--- src/rtl/match_cnt_pkg.sv ---
// -----------------------------------------------------------------------------
// match_cnt_pkg
// Shared types and constants for the match counter.
//   match_cnt_state_t : controller state (IDLE, RUN)
//   MATCH_010_BIT     : bit of the detector output that flags "010"
//   MATCH_101_BIT     : bit of the detector output that flags "101"
// -----------------------------------------------------------------------------
package match_cnt_pkg;

    typedef enum logic {
        IDLE = 1'b0,
        RUN  = 1'b1
    } match_cnt_state_t;

    localparam int MATCH_010_BIT = 1;
    localparam int MATCH_101_BIT = 0;

endpackage : match_cnt_pkg

--- src/rtl/match_cnt_lane.sv ---
// -----------------------------------------------------------------------------
// match_cnt_lane
// One live match counter. The updated value (current count plus this cycle's
// increment) is exposed combinationally so the window-close snapshot can
// include the increment of the closing cycle.
//
// Overflow behaviour:
//   MATCH_CNT_SATURATE_EN defined   : count holds at 2^CNT_W-1
//   MATCH_CNT_SATURATE_EN undefined : count wraps modulo 2^CNT_W
//
// Ports:
//   clock   in   clock, rising edge
//   reset   in   asynchronous, active-high
//   inc     in   add one this cycle
//   clr     in   clear to zero on this edge (wins over inc)
//   cnt_upd out  count including this cycle's increment
// -----------------------------------------------------------------------------
module match_cnt_lane #(
    parameter int CNT_W = 8
) (
    input  logic             clock,
    input  logic             reset,
    input  logic             inc,
    input  logic             clr,
    output logic [CNT_W-1:0] cnt_upd
);

    localparam logic [CNT_W-1:0] CNT_ONE = 1;
`ifdef MATCH_CNT_SATURATE_EN
    localparam logic [CNT_W-1:0] CNT_MAX = '1;
`endif

    logic [CNT_W-1:0] r_cnt;
    logic [CNT_W-1:0] w_cnt_upd;

    always_comb begin
        w_cnt_upd = r_cnt;
        if (inc) begin
`ifdef MATCH_CNT_SATURATE_EN
            if (r_cnt != CNT_MAX) begin
                w_cnt_upd = r_cnt + CNT_ONE;
            end
`else
            w_cnt_upd = r_cnt + CNT_ONE;
`endif
        end
    end

    always_ff @(posedge clock or posedge reset) begin
        if (reset) begin
            r_cnt <= '0;
        end else if (clr) begin
            r_cnt <= '0;
        end else begin
            r_cnt <= w_cnt_upd;
        end
    end

    assign cnt_upd = w_cnt_upd;

endmodule : match_cnt_lane

--- src/rtl/mealy_match_counter.sv ---
// -----------------------------------------------------------------------------
// mealy_match_counter
// Counts "010" and "101" detector matches over fixed windows of WINDOW clock
// cycles and offers each window's counts as one report on a valid/ready
// handshake. A window close while a report is stalled drops the new snapshot
// and sets a sticky overrun flag.
//
// Build option: MATCH_CNT_SATURATE_EN (saturating instead of wrapping counters).
//
// Parameters:
//   WINDOW  cycles per report window (>= 2)
//   CNT_W   width of each match counter
//
// Ports:
//   clock       in   clock, rising edge
//   reset       in   asynchronous, active-high
//   start       in   pulse; begin counting (ignored while running)
//   stop        in   pulse; close current window early and stop (ignored idle)
//   match[1:0]  in   detector output, bit1 = "010", bit0 = "101"
//   rpt_valid   out  report pending
//   rpt_ready   in   consumer accepts report
//   rpt_cnt010  out  "010" count of reported window
//   rpt_cnt101  out  "101" count of reported window
//   overrun     out  sticky, a report was lost
//   busy        out  high while counting
//
// state | meaning
// ------+---------------------------------------------
// IDLE  | reset state, match input ignored
// RUN   | counting matches, windows close periodically
// -----------------------------------------------------------------------------
module mealy_match_counter
    import match_cnt_pkg::*;
#(
    parameter int WINDOW = 16,
    parameter int CNT_W  = 8
) (
    input  logic             clock,
    input  logic             reset,
    input  logic             start,
    input  logic             stop,
    input  logic [1:0]       match,
    output logic             rpt_valid,
    input  logic             rpt_ready,
    output logic [CNT_W-1:0] rpt_cnt010,
    output logic [CNT_W-1:0] rpt_cnt101,
    output logic             overrun,
    output logic             busy
);

    localparam int              WIN_W    = (WINDOW > 2) ? $clog2(WINDOW) : 1;
    localparam logic [WIN_W-1:0] WIN_LAST = WIN_W'(WINDOW - 1);
    localparam logic [WIN_W-1:0] WIN_ONE  = WIN_W'(1);

    match_cnt_state_t r_state;
    match_cnt_state_t w_state_nxt;

    logic             w_run;
    logic             w_close;
    logic             w_xfer;
    logic             w_load;
    logic             w_lost;

    logic [WIN_W-1:0] r_win;
    logic [CNT_W-1:0] w_cnt010_upd;
    logic [CNT_W-1:0] w_cnt101_upd;

    logic             r_rpt_valid;
    logic [CNT_W-1:0] r_rpt_cnt010;
    logic [CNT_W-1:0] r_rpt_cnt101;
    logic             r_overrun;

    // ---------------------------------------------------------------- FSM
    always_ff @(posedge clock or posedge reset) begin
        if (reset) begin
            r_state <= IDLE;
        end else begin
            r_state <= w_state_nxt;
        end
    end

    always_comb begin
        w_state_nxt = r_state;
        w_run       = 1'b0;
        case (r_state)
            IDLE: begin
                if (start) begin
                    w_state_nxt = RUN;
                end
            end
            RUN: begin
                w_run = 1'b1;
                if (stop) begin
                    w_state_nxt = IDLE;
                end
            end
            default: begin
                w_state_nxt = IDLE;
            end
        endcase
    end

    // ---------------------------------------------------------- window timer
    // stop on the last cycle of a window is still a single close.
    assign w_close = w_run && ((r_win == WIN_LAST) || stop);

    always_ff @(posedge clock or posedge reset) begin
        if (reset) begin
            r_win <= '0;
        end else if (w_close) begin
            r_win <= '0;
        end else if (w_run) begin
            r_win <= r_win + WIN_ONE;
        end
    end

    // ------------------------------------------------------- live counters
    match_cnt_lane #(
        .CNT_W (CNT_W)
    ) u_lane_010 (
        .clock   (clock),
        .reset   (reset),
        .inc     (w_run && match[MATCH_010_BIT]),
        .clr     (w_close),
        .cnt_upd (w_cnt010_upd)
    );

    match_cnt_lane #(
        .CNT_W (CNT_W)
    ) u_lane_101 (
        .clock   (clock),
        .reset   (reset),
        .inc     (w_run && match[MATCH_101_BIT]),
        .clr     (w_close),
        .cnt_upd (w_cnt101_upd)
    );

    // ------------------------------------------------------ report register
    // A close may load when the slot is empty or is being emptied this edge;
    // otherwise the pending report wins and the new snapshot is dropped.
    assign w_xfer = r_rpt_valid && rpt_ready;
    assign w_load = w_close && (!r_rpt_valid || rpt_ready);
    assign w_lost = w_close && r_rpt_valid && !rpt_ready;

    always_ff @(posedge clock or posedge reset) begin
        if (reset) begin
            r_rpt_valid  <= 1'b0;
            r_rpt_cnt010 <= '0;
            r_rpt_cnt101 <= '0;
        end else if (w_load) begin
            r_rpt_valid  <= 1'b1;
            r_rpt_cnt010 <= w_cnt010_upd;
            r_rpt_cnt101 <= w_cnt101_upd;
        end else if (w_xfer) begin
            r_rpt_valid  <= 1'b0;
        end
    end

    always_ff @(posedge clock or posedge reset) begin
        if (reset) begin
            r_overrun <= 1'b0;
        end else if (w_lost) begin
            r_overrun <= 1'b1;
        end
    end

    assign rpt_valid  = r_rpt_valid;
    assign rpt_cnt010 = r_rpt_cnt010;
    assign rpt_cnt101 = r_rpt_cnt101;
    assign overrun    = r_overrun;
    assign busy       = (r_state == RUN);

endmodule : mealy_match_counter

--- config.mk ---
export PLATFORM = ihp-sg13g2
export DESIGN_NAME = mealy_match_counter
export DESIGN_NICKNAME = d
export VERILOG_FILES = /design/src/rtl/match_cnt_pkg.sv /design/src/rtl/match_cnt_lane.sv /design/src/rtl/mealy_match_counter.sv
export SDC_FILE = /design/constraint.sdc
export NUM_CORES = 1
export LEC_CHECK = 0
export BUFFER_PORTS_ARGS = -buffer_cell sg13g2_buf_2
export CORE_UTILIZATION = 60
export CTS_BUF_LIST = sg13g2_buf_4
export CTS_CLUSTER_SIZE = 5
export DETAILED_ROUTE_END_ITERATION = 12
export PLACE_DENSITY_LB_ADDON = 0.12
export SYNTH_ARGS = -nofsm -noshare
export SYNTH_HDL_FRONTEND = slang
export SYNTH_SLANG_ARGS = --single-unit
export TNS_END_PERCENT = 100
--- constraint.sdc ---
create_clock -name clock -period 3.1 [get_ports clock]
set_input_delay 0.62 -clock clock [delete_from_list [all_inputs] [get_ports clock]]
set_output_delay 0.62 -clock clock [all_outputs]
set_load 0.05 [all_outputs]
* Word-level counts from Yosys, hierarchy flattened
Index checks and enable logic that the tools add are counted.
** Cells by class
- Multiply operators :: 0
- $add $sub $neg :: 3
- Divide/modulo/power cells :: 0
- Shifts and indexed selects :: 0
- Magnitude comparators :: 0
- Bitwise operators :: 1
- Reduce and logical (&&, ||, !) cells :: 13
- Equality and inequality tests :: 1
- Muxes and demuxes :: 12
** Operator list (number)
- two-way mux 8 bit :: 4
- adder 8 x 1 -> 8 bit (second input constant) :: 2
- two-way mux 4 bit :: 2
- logical AND 1 bit :: 7
- two-way mux 1 bit :: 5
- adder 4 x 1 -> 4 bit (second input constant) :: 1
- == test 4 bit (second input constant) :: 1
- nonzero test 2 bit :: 2
- logical NOT 1 bit :: 2
- logical OR 1 bit :: 2
- one-hot mux 1 bit (2 select lines) :: 1
- inverter 1 bit :: 1
** Storage, ports and cells
- Input port bits :: 7
- Memory bits (read-only) :: 0
- Bits in writable memories :: 0
- Bits in latches :: 0
- Register bits after elaboration :: 39
- Memories kept :: 0

* Depth between registers and ports, before layout
Gate-level depths: netlist of the first run.
- Depth in word-level cells :: 5
- Gate-level depth with buffers :: 6
- Gate-level depth less buffers :: 4

* Cells and area by module
Synthesis of the first run repeated with hierarchy kept, for this count alone.
** Unflattened totals
- Cell total of the unflattened synthesis :: 163
- Area, all modules :: 3347.6 µm²
** By module, submodules not included
- mealy_match_counter :: cells an instance 75, seq. area each 1126.7 µm², area an instance 1798.1 µm², times used 1
- match_cnt_lane :: cells an instance 44, seq. area each 391.9 µm², area an instance 774.7 µm², times used 2

* Least setup slack after synthesis of the first run
No wires, ideal clock.
- Path kind :: input to register
- Start :: in match[0]
- End :: reg r_rpt_cnt101[7], in the netlist rpt_cnt101[7]
- Cell stages on the path :: 4
- Path slack :: 1.766 ns
- Data arrival time :: 1.209 ns
- Path buffers :: 0
- Cell sequence :: nand4_1 -> nor3_1 -> xnor2_1 -> a21oi_1
** On the way
- Longest elaborated chain between the ends :: 2
** RTL lines
- start, declared :: line mealy_match_counter.sv:42 : input logic [1:0] match,
- logical AND 1 bit :: line mealy_match_counter.sv:133 : .inc (w_run && match[MATCH_101_BIT]),
- two-way mux 8 bit :: line match_cnt_lane.sv:38 : if (inc) begin
- end signal, assigned :: line mealy_match_counter.sv:153 : r_rpt_cnt101 <= w_cnt101_upd;
- end, declared :: line mealy_match_counter.sv:70 : logic [CNT_W-1:0] r_rpt_cnt101;
Every way passes these cells.
A chain may end at the register's enable or synchronous reset.

* Worst setup path after layout of the first run
- Start :: in stop
- End :: reg r_rpt_cnt010[2], in the netlist rpt_cnt010[2]
** On the way
- Longest elaborated chain between the ends :: 3
** RTL lines
- start, declared :: line mealy_match_counter.sv:41 : input logic stop,
- logical OR 1 bit :: line mealy_match_counter.sv:105 : assign w_close = w_run && ((r_win == WIN_LAST) || stop);
- logical AND 1 bit :: line mealy_match_counter.sv:105
- logical AND 1 bit :: line mealy_match_counter.sv:142 : assign w_load = w_close && (!r_rpt_valid || rpt_ready);
- end signal, assigned :: line mealy_match_counter.sv:152 : r_rpt_cnt010 <= w_cnt010_upd;
- end, declared :: line mealy_match_counter.sv:69 : logic [CNT_W-1:0] r_rpt_cnt010;
Every way passes these cells.

==> results of run 1 <==
==> layer usage <==
| layer | up-vias | share of wire, % |
|---|---|---|
| Metal1 | 643 | - |
| Metal2 | 542 | 56 |
| Metal3 | 6 | 44 |
| Metal4 | 0 | 0.32 |
| Metal5 | - | 0 |
==> final timing paths <==
check,from,endpoint,slack [ns],depth (start not counted)
max reg2reg,r_win[0]$_DFFE_PP0P_,rpt_cnt010[2]$_DFFE_PP0P_,1.64,6
min in group asynchronous,reset,u_lane_010.r_cnt[3]$_DFF_PP0_,0.69,2
min,overrun$_DFFE_PP0P_,overrun$_DFFE_PP0P_,0.29,1
min reg2reg,overrun$_DFFE_PP0P_,overrun$_DFFE_PP0P_,0.29,1
max in group asynchronous,reset,rpt_cnt101[7]$_DFFE_PP0P_,1.66,5
max,stop,rpt_cnt010[2]$_DFFE_PP0P_,1.60,7
==> flip-flops by register name, summed over array words and instances, names as in the netlist <==
| signal | flops |
|---|---|
| rpt_cnt010 | 8 |
| rpt_cnt101 | 8 |
| u_lane_010.r_cnt | 8 |
| u_lane_101.r_cnt | 8 |
| r_win | 4 |
| busy | 1 |
| overrun | 1 |
| rpt_valid | 1 |
==> layout by cell type (no fill, tap or decap), drive strengths merged, types with 2 or more instances in the layout <==
master   n
nor3     7
a21oi   18
dfrbpq  39
nand2    8
nand4    3
o21ai    6
xnor2   12
inv     13
xor2     4
buf     46
nand3    4
nor2    37
nand2b   2
==> kinds of logic (layout without fill, tap and decap cells) <==
group                  after synthesis  in the layout  share of synthesized area [%]
AND/OR/NAND/NOR                     64             64                          16.70
flip-flops                          39             39                          62.79
AO/OA/AOI/OAI                       27             27                          8.586
XOR/XNOR                            16             16                          7.633
buffers and inverters               18             59                          4.293
==> worst reg2reg max path, stage by stage, from the launching register on <==
cell and delay [ns]:
dfrbpq_1 0.25, nand4_1 0.21, a221oi_1 0.33, buf_1 0.24, buf_1 0.18, nor2_1 0.06
a21oi_1 0.07
==> area by class of cell <==
cell class	instances	area (sq um)	share of cell area, %
inverter	12	65.32	1.906
timing repair buffer	37	313.9	9.158
clock buffer	9	130.6	3.812
clock inverter	1	5.443	0.1588
sequential	39	1911	55.74
multi-input combinational	107	1002	29.22
==> power breakdown <==
group / total, mW / switching (mW) / internal [mW]
logic: 0.315 / 0.222 / 0.0928
registers: 0.894 / 0.0522 / 0.842
clock network: 0.211 / 0.104 / 0.107
==> impl_results.md, run 1 <==
* Status: finished, final reports clean
* Post-Syn Nets at approximately 170
* Placed instance area at between 0.003 and 0.004 sq mm
* CP startpoint kind: input pin
* Setup_tns at 0 ns
* Setup Fix Bufs, Post-CTS at 0
* Vias/cell at 5.810
* Synthesized cell area at 0.003043 sq mm
* Worst-margin pin slew at ~0.37 ns
* GRT Max-Usage Layer: Metal2
* Global-route wire length before repair at 7689 um
* Initial core utilization at between 60% and 70%
* Ys flop type: dfrbpq_1
* TritonCTS clock tree: done
* H-tree depth at 3
* Worst skew pair latency at roughly 0.22 ns
* Critical path peak fanout at 8
* GRT Util Overall at 6.423%
* Non-Filler Instances at about 210
* Rel. slew slack at a little under nine tenths
* FILL cells at ~210
* Largest net degree at the start of global routing at 9
* RePlAce Congestion at about 0.48
* Cell variety after synth at 22
* Post-route cell area at 0.003427 sq mm
* Max Clk Rate at 664.7 MHz
* Pre-CTS WS at 1.382 ns
* Number of global-route vias before repair at 1278
* Die Area at approximately 0.011 sq mm
* Critical Path End Type: flop
* Tap cells at 0
* First-pass DRT Iterations at 4
* Grt ovf at 0
* Die X at between 100 and 150 um
* Synthesized area per cell at 18.55 sq um
* Slowest cell on crit path: a221oi_1
* Drt drc at 0
* CP most frequent cell: buf_1
* Area Growth Syn to Fin at 12.64%
* Rows at 18
* Hold slack at approximately 0.29 ns
* Metal4 Usage GRT at 0%
* Largest delay share family, worst path: buffers and inverters
* Share of cells above drive strength 1 at between 10% and 20%
* Metal4 Wirelength at roughly 15 um
* Post-synth top area share at roughly 63%
* Kind of critical path: in -> reg
* Final Util at 71.39%
* Pwr dens at between 400 and 500 mW/mm^2
* Clock Path Buffers at 2
* Worst path bufs/invs at 4
* Max incr delay on CP at around 0.29 ns
* Vias at 1191
* FF+latch count, synth at 39
* Clock slew at reported path FFs at 0.04 ns
* Hold WC Path Type: reg -> reg
* Dpl cells at around 200
* Critical Path RT at about 3.2 ns
* Minimum clock period at approximately 1.5 ns
* GR Util Metal3 at between 10% and 20%
* Clock Sinks at 39
* Most frequent cells after synthesis: 39 x dfrbpq_1, 37 x nor2_1, 17 x a21oi_1
* Core ar. at around 0.0048 sq mm
* Worst path cell trace: buf_2 > inv_1 > a221oi_1 > buf_1 > buf_1 > nor2_1 > a21oi_1
* Worst Skew at 0.002805 ns
* CP Data Arrival Time at approximately 1.6 ns
* Register area share after synthesis at a little over three fifths
* RSZ-0062 raised after global routing: false
* YS warnings at 1
* Final Hold Viols at 0
* Metal3 routed WL at just over 2000 um
* Mapped Cells at 164
* Post-Route WL at about 4700 um
* Drt initial violations at 62
* Cts hold-fix bufs at 0
* I/O pin cnt at 26
* Max-slew violations at 0
* HPWL after DPL at 3699 um
* Clock root cell: buf_4
* CTS buffer count at 9
* Antenna viol nets, final at 0
* PostCTS Resize Cnt at 0
* Antenna cell count at 0
* Final setup vio count at 0
* Final worst-path setup slack at about 1.6 ns
* Period utilisation layout at 48.53%
* Most area-hungry cell type in the Yosys netlist: dfrbpq_1
* Initial antenna violation count at 0
* Synth top area cells: dfrbpq_1 63%, nor2_1 8.8%, xnor2_1 5.7%
* Total power at about 1.4 mW
* LEAKAGE at approximately 100 nW
* Max cap viols at 0
* Top-count cell post-synth: dfrbpq_1
* GR Layer Usage Metal2 at 16.39%
* Max-fanout violation count at 0
* WL Metal2 at approximately 2700 um
* Final #Nets at about 210
* Height of the chip at 106.2 um
* Number of port buffers at 25
* Worst VDD drop at between 2000 and 2500 uV
* Routed WL per cell at between 20 and 25 um
No activity file was read; power rests on OpenSTA's default activity.
==> run 2: changes to the inputs <==
--- a/config.mk
+++ b/config.mk
@@ -6,7 +6,7 @@
 export NUM_CORES = 1
 export LEC_CHECK = 0
 export BUFFER_PORTS_ARGS = -buffer_cell sg13g2_buf_2
-export CORE_UTILIZATION = 60
+export CORE_UTILIZATION = 52
 export CTS_BUF_LIST = sg13g2_buf_4
 export CTS_CLUSTER_SIZE = 5
 export DETAILED_ROUTE_END_ITERATION = 12
==> constraint.sdc (replaced) <==
create_clock -name clock -period 1.33 [get_ports clock]
set_input_delay 0.266 -clock clock [delete_from_list [all_inputs] [get_ports clock]]
set_output_delay 0.266 -clock clock [all_outputs]
set_load 0.05 [all_outputs]
==> impl_results.md, run 2 (same netlist as run 1, synthesis figures left out) <==
* CTS buffer count at 9 (unchanged)
* Tap cells at 0 (unchanged)
* R2R setup slack at 0.12 ns (was 1.64 ns)
* Worst path cell trace: nand4_1 > a221oi_1 > buf_2 > buf_1 > nor2_1 > a21oi_1 (was buf_2 > inv_1 > a221oi_1 > buf_1 > buf_1 > nor2_1 > a21oi_1)
* Routed WL per cell at 23.21 um (was 23.11 um)
* Critical Path RT at 1.42 ns (was 3.19 ns)
* Clock Path Buffers at 2 (unchanged)
* Final #Nets at 222 (was 213)
* Die Area at 0.01243 sq mm (was 0.01128 sq mm)
* Worst-margin pin slew at 0.2356 ns (was 0.3712 ns)
* Height of the chip at 111.5 um (was 106.2 um)
* Rows at 19 (was 18)
* Reg2reg start: r_win[0]$_DFFE_PP0P_ (unchanged)
* Core ar. at 0.005447 sq mm (was 0.004801 sq mm)
* Final Util at 64.22% (was 71.39%)
* Area Growth Syn to Fin at 14.97% (was 12.64%)
* Hold Crit Start: start (was overrun$_DFFE_PP0P_)
* Hold slack at 0.2122 ns (was 0.2852 ns)
* CP Data Arrival Time at 1.30 ns (was 1.60 ns)
* Pwr dens at 952.6 mW/mm^2 (was 414.3 mW/mm^2)
* Antenna cell count at 0 (unchanged)
* Share of cells above drive strength 1 at 17.76% (was 17.07%)
* Antenna viol nets, final at 0 (unchanged)
* Worst reg-to-reg path cell count at 6 (unchanged)
* Cts hold-fix bufs at 0 (unchanged)
* Initial core utilization at 55.86% (was 63.38%)
* Status: finished, final reports clean (unchanged)
* Number of port buffers at 25 (unchanged)
* Initial antenna violation count at 0 (unchanged)
* Critical Path End Type: flop (unchanged)
* Drt initial violations at 67 (was 62)
* Worst skew pair latency at 0.22 ns (about the same)
* Global-route wire length before repair at 8085 um (was 7689 um)
* Worst Skew at 0.004248 ns (was 0.002805 ns)
* Rel. slew slack at 90.60% (was 85.20%)
* Clock root cell: buf_4 (unchanged)
* Drt drc at 0 (unchanged)
* Max Clk Rate at 826.2 MHz
* Commonest non-fill, non-tap cell in the layout: dfrbpq_1 (unchanged)
* Die X at 111.5 um (was 106.2 um)
* GRT Util Overall at 6.006% (was 6.423%)
* RePlAce Congestion at 0.4795 (was 0.4793)
* Hold WC Path Type: in -> reg (was reg -> reg)
* CP startpoint kind: flop (was input pin)
* Grt ovf at 0 (unchanged)
* Period utilisation layout at between 90% and 100%
* WHS Endpoint: busy$_DFF_PP0_ (was overrun$_DFFE_PP0P_)
* Max-fanout violation count at 0 (unchanged)
* Max incr delay on CP at 0.25 ns (was 0.29 ns)
* Largest net degree at the start of global routing at 9 (unchanged)
* Critical path peak fanout at 8 (unchanged)
* Kind of critical path: reg -> reg (was in -> reg)
* Post-Route WL at 4966 um (was 4737 um)
* TritonCTS clock tree: done (unchanged)
* Minimum clock period at roughly 1.2 ns
* R2r endpoint: rpt_cnt101[4]$_DFFE_PP0P_ (was rpt_cnt010[2]$_DFFE_PP0P_)
* Final setup vio count at 0 (unchanged)
* Vias at 1239 (was 1191)
* I/O pin cnt at 26 (unchanged)
* Slowest cell on crit path: dfrbpq_1 (was a221oi_1)
* Dpl cells at 202 (was 195)
* HPWL after DPL at 3735 um (was 3699 um)
* Commonest non-fill, non-tap cells in the layout: 39 x dfrbpq_1, 37 x nor2_1, 28 x buf_2, 18 x buf_1, 17 x a21oi_1 (was 39 x dfrbpq_1, 37 x nor2_1, 25 x buf_2, 17 x a21oi_1, 13 x inv_1)
* Vias/cell at 5.790 (was 5.810)
* Final Hold Viols at 0 (unchanged)
* Clock Sinks at 39 (unchanged)
* Max-slew violations at 0 (unchanged)
* Clock slew at reported path FFs at 0.04 ns (about the same)
* Number of global-route vias before repair at 1272 (was 1278)
* H-tree depth at 3 (unchanged)
* Non-Filler Instances at 214 (was 205)
* Worst VDD drop at 8607 uV (was 2064 uV)
* Setup_tns at 0 ns (unchanged)
* Max cap viols at 0 (unchanged)
* LEAKAGE at 137.0 nW (was 103.7 nW)
* First-pass DRT Iterations at 4 (unchanged)
* WHS Path Cells at 3 (was 1)
run 2: cell count changes in the layout (fill, tap and decap cells not counted), sizes merged:
cell  change
buf       +9
run 2: stage by stage:
step / total power, mW / cell area (sq um) / worst slack (ns)
5_1_grt: 3.472 / 3498 / -0.0003990
4_1_cts: 3.350 / 3482 / 0.08207
2_1_floorplan: 2.606 / 3043 / 0.1568
6_report: 3.332 / 3498 / 0.1196
3_5_place_dp: 2.846 / 3346 / 0.1038
3_3_place_gp: 2.821 / 3346 / 0.1905
run 2: how the worst max path moves through the flow:
stage,startpoint,end,slack [ns],cells past startpoint
2_1_floorplan,busy$_DFF_PP0_,rpt_cnt101[7]$_DFFE_PP0P_,0.16,5
3_3_place_gp,stop,rpt_cnt010[4]$_DFFE_PP0P_,0.19,7
3_5_place_dp,r_win[0]$_DFFE_PP0P_,rpt_cnt010[2]$_DFFE_PP0P_,0.10,6
4_1_cts,r_win[0]$_DFFE_PP0P_,rpt_cnt010[2]$_DFFE_PP0P_,0.08,6
5_1_grt,r_win[0]$_DFFE_PP0P_,rpt_cnt101[4]$_DFFE_PP0P_,-0.0004,6
6_report,r_win[0]$_DFFE_PP0P_,rpt_cnt101[4]$_DFFE_PP0P_,0.12,6
run 2: final cells by class:
class,count,area (sq um)
timing repair buffer,46,384.7
multi-input combinational,107,1002
fill,282,1949
inverter,12,65.32
clock inverter,1,5.443
clock buffer,9,130.6
sequential,39,1911
run 2: report_power, final:
part,total [mW],switching [mW],internal (mW)
sequential,2.08,0.118,1.96
clock,0.507,0.257,0.250
combinational,0.746,0.523,0.223
total,3.33,0.898,2.43
run 2: routing by layer:
metal   wire length [um]  track usage [%]  up-vias  part of all wire [%]
Metal5                 0                0        -                     0
Metal1                 -                -      664                     -
Metal2              2982            16.71      567                    60
Metal4                41                0        0                  0.83
Metal3              1942            8.382        8                    39
run 2: critical path: cells and delay by family, from the launching register on:
family,cells,cell delay [ns]
compound gates,2,0.27
buf+inv,2,0.32
flops,1,0.25
simple gates,2,0.24
run 2: what timing repair did:
item | in CTS | in global routing
setup buffers | 0 | 2
setup endpoints to repair | 0 | 9
gates resized for setup | 0 | 1
==> run 3: changes to the inputs <==
--- a/config.mk
+++ b/config.mk
@@ -5,7 +5,7 @@
 export SDC_FILE = /design/constraint.sdc
 export NUM_CORES = 1
 export LEC_CHECK = 0
-export BUFFER_PORTS_ARGS = -buffer_cell sg13g2_buf_2
+export BUFFER_PORTS_ARGS = -buffer_cell sg13g2_buf_1
 export CORE_UTILIZATION = 52
 export CTS_BUF_LIST = sg13g2_buf_4
 export CTS_CLUSTER_SIZE = 5
==> impl_results.md, run 3 (same netlist as run 1, synthesis figures left out) <==
* Vias/cell at 5.886 (was 5.790)
* Initial antenna violation count at 0 (unchanged)
* FILL cells at 282 (unchanged)
* GRT Util Overall at 5.914% (was 6.006%)
* Commonest non-fill, non-tap cells in the layout: 43 x buf_1, 39 x dfrbpq_1, 37 x nor2_1, 17 x a21oi_1, 13 x inv_1 (was 39 x dfrbpq_1, 37 x nor2_1, 28 x buf_2, 18 x buf_1, 17 x a21oi_1)
* Status: finished, final reports clean (unchanged)
* I/O pin cnt at 26 (unchanged)
* First-pass DRT Iterations at 4 (unchanged)
* WHS Path Cells at 3 (unchanged)
* Commonest non-fill, non-tap cell in the layout: buf_1 (was dfrbpq_1)
* H-tree depth at 3 (unchanged)
* Final #Nets at 219 (was 222)
* Clock slew at reported path FFs at 0.04 ns (about the same)
* Height of the chip at 111.5 um (unchanged)
* Worst reg-to-reg path cell count at 6 (unchanged)
* Dpl cells at 201 (was 202)
* Pwr dens at 955.2 mW/mm^2 (was 952.6 mW/mm^2)
* Final Util at 62.89% (was 64.22%)
* Worst-margin pin slew at 0.2346 ns (was 0.2356 ns)
* Worst skew pair latency at 0.22 ns (about the same)
* Global-route wire length before repair at 8028 um (was 8085 um)
* Critical Path End Type: flop (unchanged)
* Max-slew violations at 0 (unchanged)
* Hold WC Path Type: in -> reg (unchanged)
* Clock root cell: buf_4 (unchanged)
* Cell Int Power at 2.388 mW (was 2.435 mW)
* Die X at 111.5 um (unchanged)
* Clock share of power at 15.5% (was 15.2%)
* Setup Fix Bufs, Post-CTS at 0 (unchanged)
* RSZ-0062 raised after global routing: false
* Post-route cell area at 0.003426 sq mm (was 0.003498 sq mm)
* HPWL after DPL at 3628 um (was 3735 um)
* Drt initial violations at 54 (was 67)
* Final worst-path setup slack at 0.1228 ns (was 0.1196 ns)
* Rows at 19 (unchanged)
* Die Area at 0.01243 sq mm (unchanged)
* Critical Path RT at 1.43 ns (was 1.42 ns)
* Critical path peak fanout at 8 (unchanged)
* Largest net degree at the start of global routing at 9 (unchanged)
* Max-fanout violation count at 0 (unchanged)
* Post-Route WL at 4701 um (was 4966 um)
* Kind of critical path: reg -> reg (unchanged)
* Worst VDD drop at 6146 uV (was 8607 uV)
* Grt ovf at 0 (unchanged)
* Clock Path Buffers at 2 (unchanged)
* Minimum clock period at 1.207 ns (was 1.210 ns)
* Antenna viol nets, final at 0 (unchanged)
* Reg2reg start: r_win[0]$_DFFE_PP0P_ (unchanged)
* R2R setup slack at 0.12 ns (about the same)
* Number of global-route vias before repair at 1310 (was 1272)
* Period utilisation layout at 90.76% (was 91.01%)
* CP Data Arrival Time at 1.30 ns (about the same)
* TritonCTS clock tree: done (unchanged)
* RePlAce Congestion at 0.4792 (was 0.4795)
* Final setup vio count at 0 (unchanged)
* Placed instance area at 0.003290 sq mm (was 0.003346 sq mm)
* Pre-CTS WS at 0.1345 ns (was 0.1038 ns)
* Max Clk Rate at 828.4 MHz (was 826.2 MHz)
* Worst Skew at 0.004587 ns (was 0.004248 ns)
* LEAKAGE at 141.3 nW (was 137.0 nW)
* Number of port buffers at 25 (unchanged)
* Total power at 3.272 mW (was 3.332 mW)
* Antenna cell count at 0 (unchanged)
* Area Growth Syn to Fin at 12.58% (was 14.97%)
* Tap cells at 0 (unchanged)
* Drt drc at 0 (unchanged)
* Core ar. at 0.005447 sq mm (unchanged)
* Clock Sinks at 39 (unchanged)
* Sequential share of power at 63.3% (was 62.4%)
* CTS buffer count at 9 (unchanged)
* Max cap viols at 0 (unchanged)
* Switch Pwr at 884.3 uW (was 897.7 uW)
* CP startpoint kind: flop (unchanged)
* Routed WL per cell at 22.28 um (was 23.21 um)
* R2r endpoint: rpt_cnt010[3]$_DFFE_PP0P_ (was rpt_cnt101[4]$_DFFE_PP0P_)
* Hold slack at 0.2158 ns (was 0.2122 ns)
* Vias at 1242 (was 1239)
* Share of cells above drive strength 1 at 4.739% (was 17.76%)
* Initial core utilization at 55.86% (unchanged)
* PostCTS Resize Cnt at 0 (unchanged)
* WHS Endpoint: busy$_DFF_PP0_ (unchanged)
* Non-Filler Instances at 211 (was 214)
* Comb power frac at 21.2% (was 22.4%)
* Setup_tns at 0 ns (unchanged)
* Net Sw Frac at 27.03% (was 26.94%)
* Final Hold Viols at 0 (unchanged)
* Hold Crit Start: start (unchanged)
* Rel. slew slack at 90.64% (was 90.60%)
* Cts hold-fix bufs at 0 (unchanged)
-- run 3: cell count changes in the layout (fill, tap and decap cells not counted), sizes merged --
cell  change
buf       -3
-- run 3: worst max-delay path by stage --
stage	cells past startpoint	slack, ns	end	startpoint
2_1_floorplan	5	0.16	rpt_cnt101[7]$_DFFE_PP0P_	busy$_DFF_PP0_
3_3_place_gp	7	0.18	rpt_cnt010[3]$_DFFE_PP0P_	stop
3_5_place_dp	7	0.13	rpt_cnt101[5]$_DFFE_PP0P_	stop
4_1_cts	6	0.12	rpt_cnt101[5]$_DFFE_PP0P_	r_win[0]$_DFFE_PP0P_
5_1_grt	6	0.02	rpt_cnt101[1]$_DFFE_PP0P_	r_win[0]$_DFFE_PP0P_
6_report	6	0.12	rpt_cnt010[3]$_DFFE_PP0P_	r_win[0]$_DFFE_PP0P_
-- run 3: critical path: stages (launching register included) --
cell      delay [ns]
dfrbpq_1        0.25
nand4_1         0.18
a221oi_1        0.16
buf_1           0.15
buf_1           0.19
nor2_1          0.07
a21oi_1         0.07
-- run 3: metal layers --
metal   routed length [um]  global-route usage (%)  vias up
Metal4                  19                       0        2
Metal5                  18                       0        -
Metal1                   -                       -      660
Metal3                2058                   8.993        7
Metal2                2604                   15.47      573
-- run 3: final cells by class --
type	instances	area, sq um	area share [%]
Sequential cell	39	1911	55.77
Timing Repair Buffer	43	312.1	9.110
Clock buffer	9	130.6	3.814
Clock inverter	1	5.443	0.1589
Inverter	12	65.32	1.907
Multi-Input combinational cell	107	1002	29.24
-- run 3: power groups by stage --
stage	Combinational [mW]	Sequential [mW]	Clock, mW
after floorplan	0.229	2.38	0
after global placement	0.686	2.08	0
after detailed placement	0.704	2.09	0
after CTS	0.708	2.07	0.516
after global routing	0.758	2.10	0.560
final	0.694	2.07	0.506
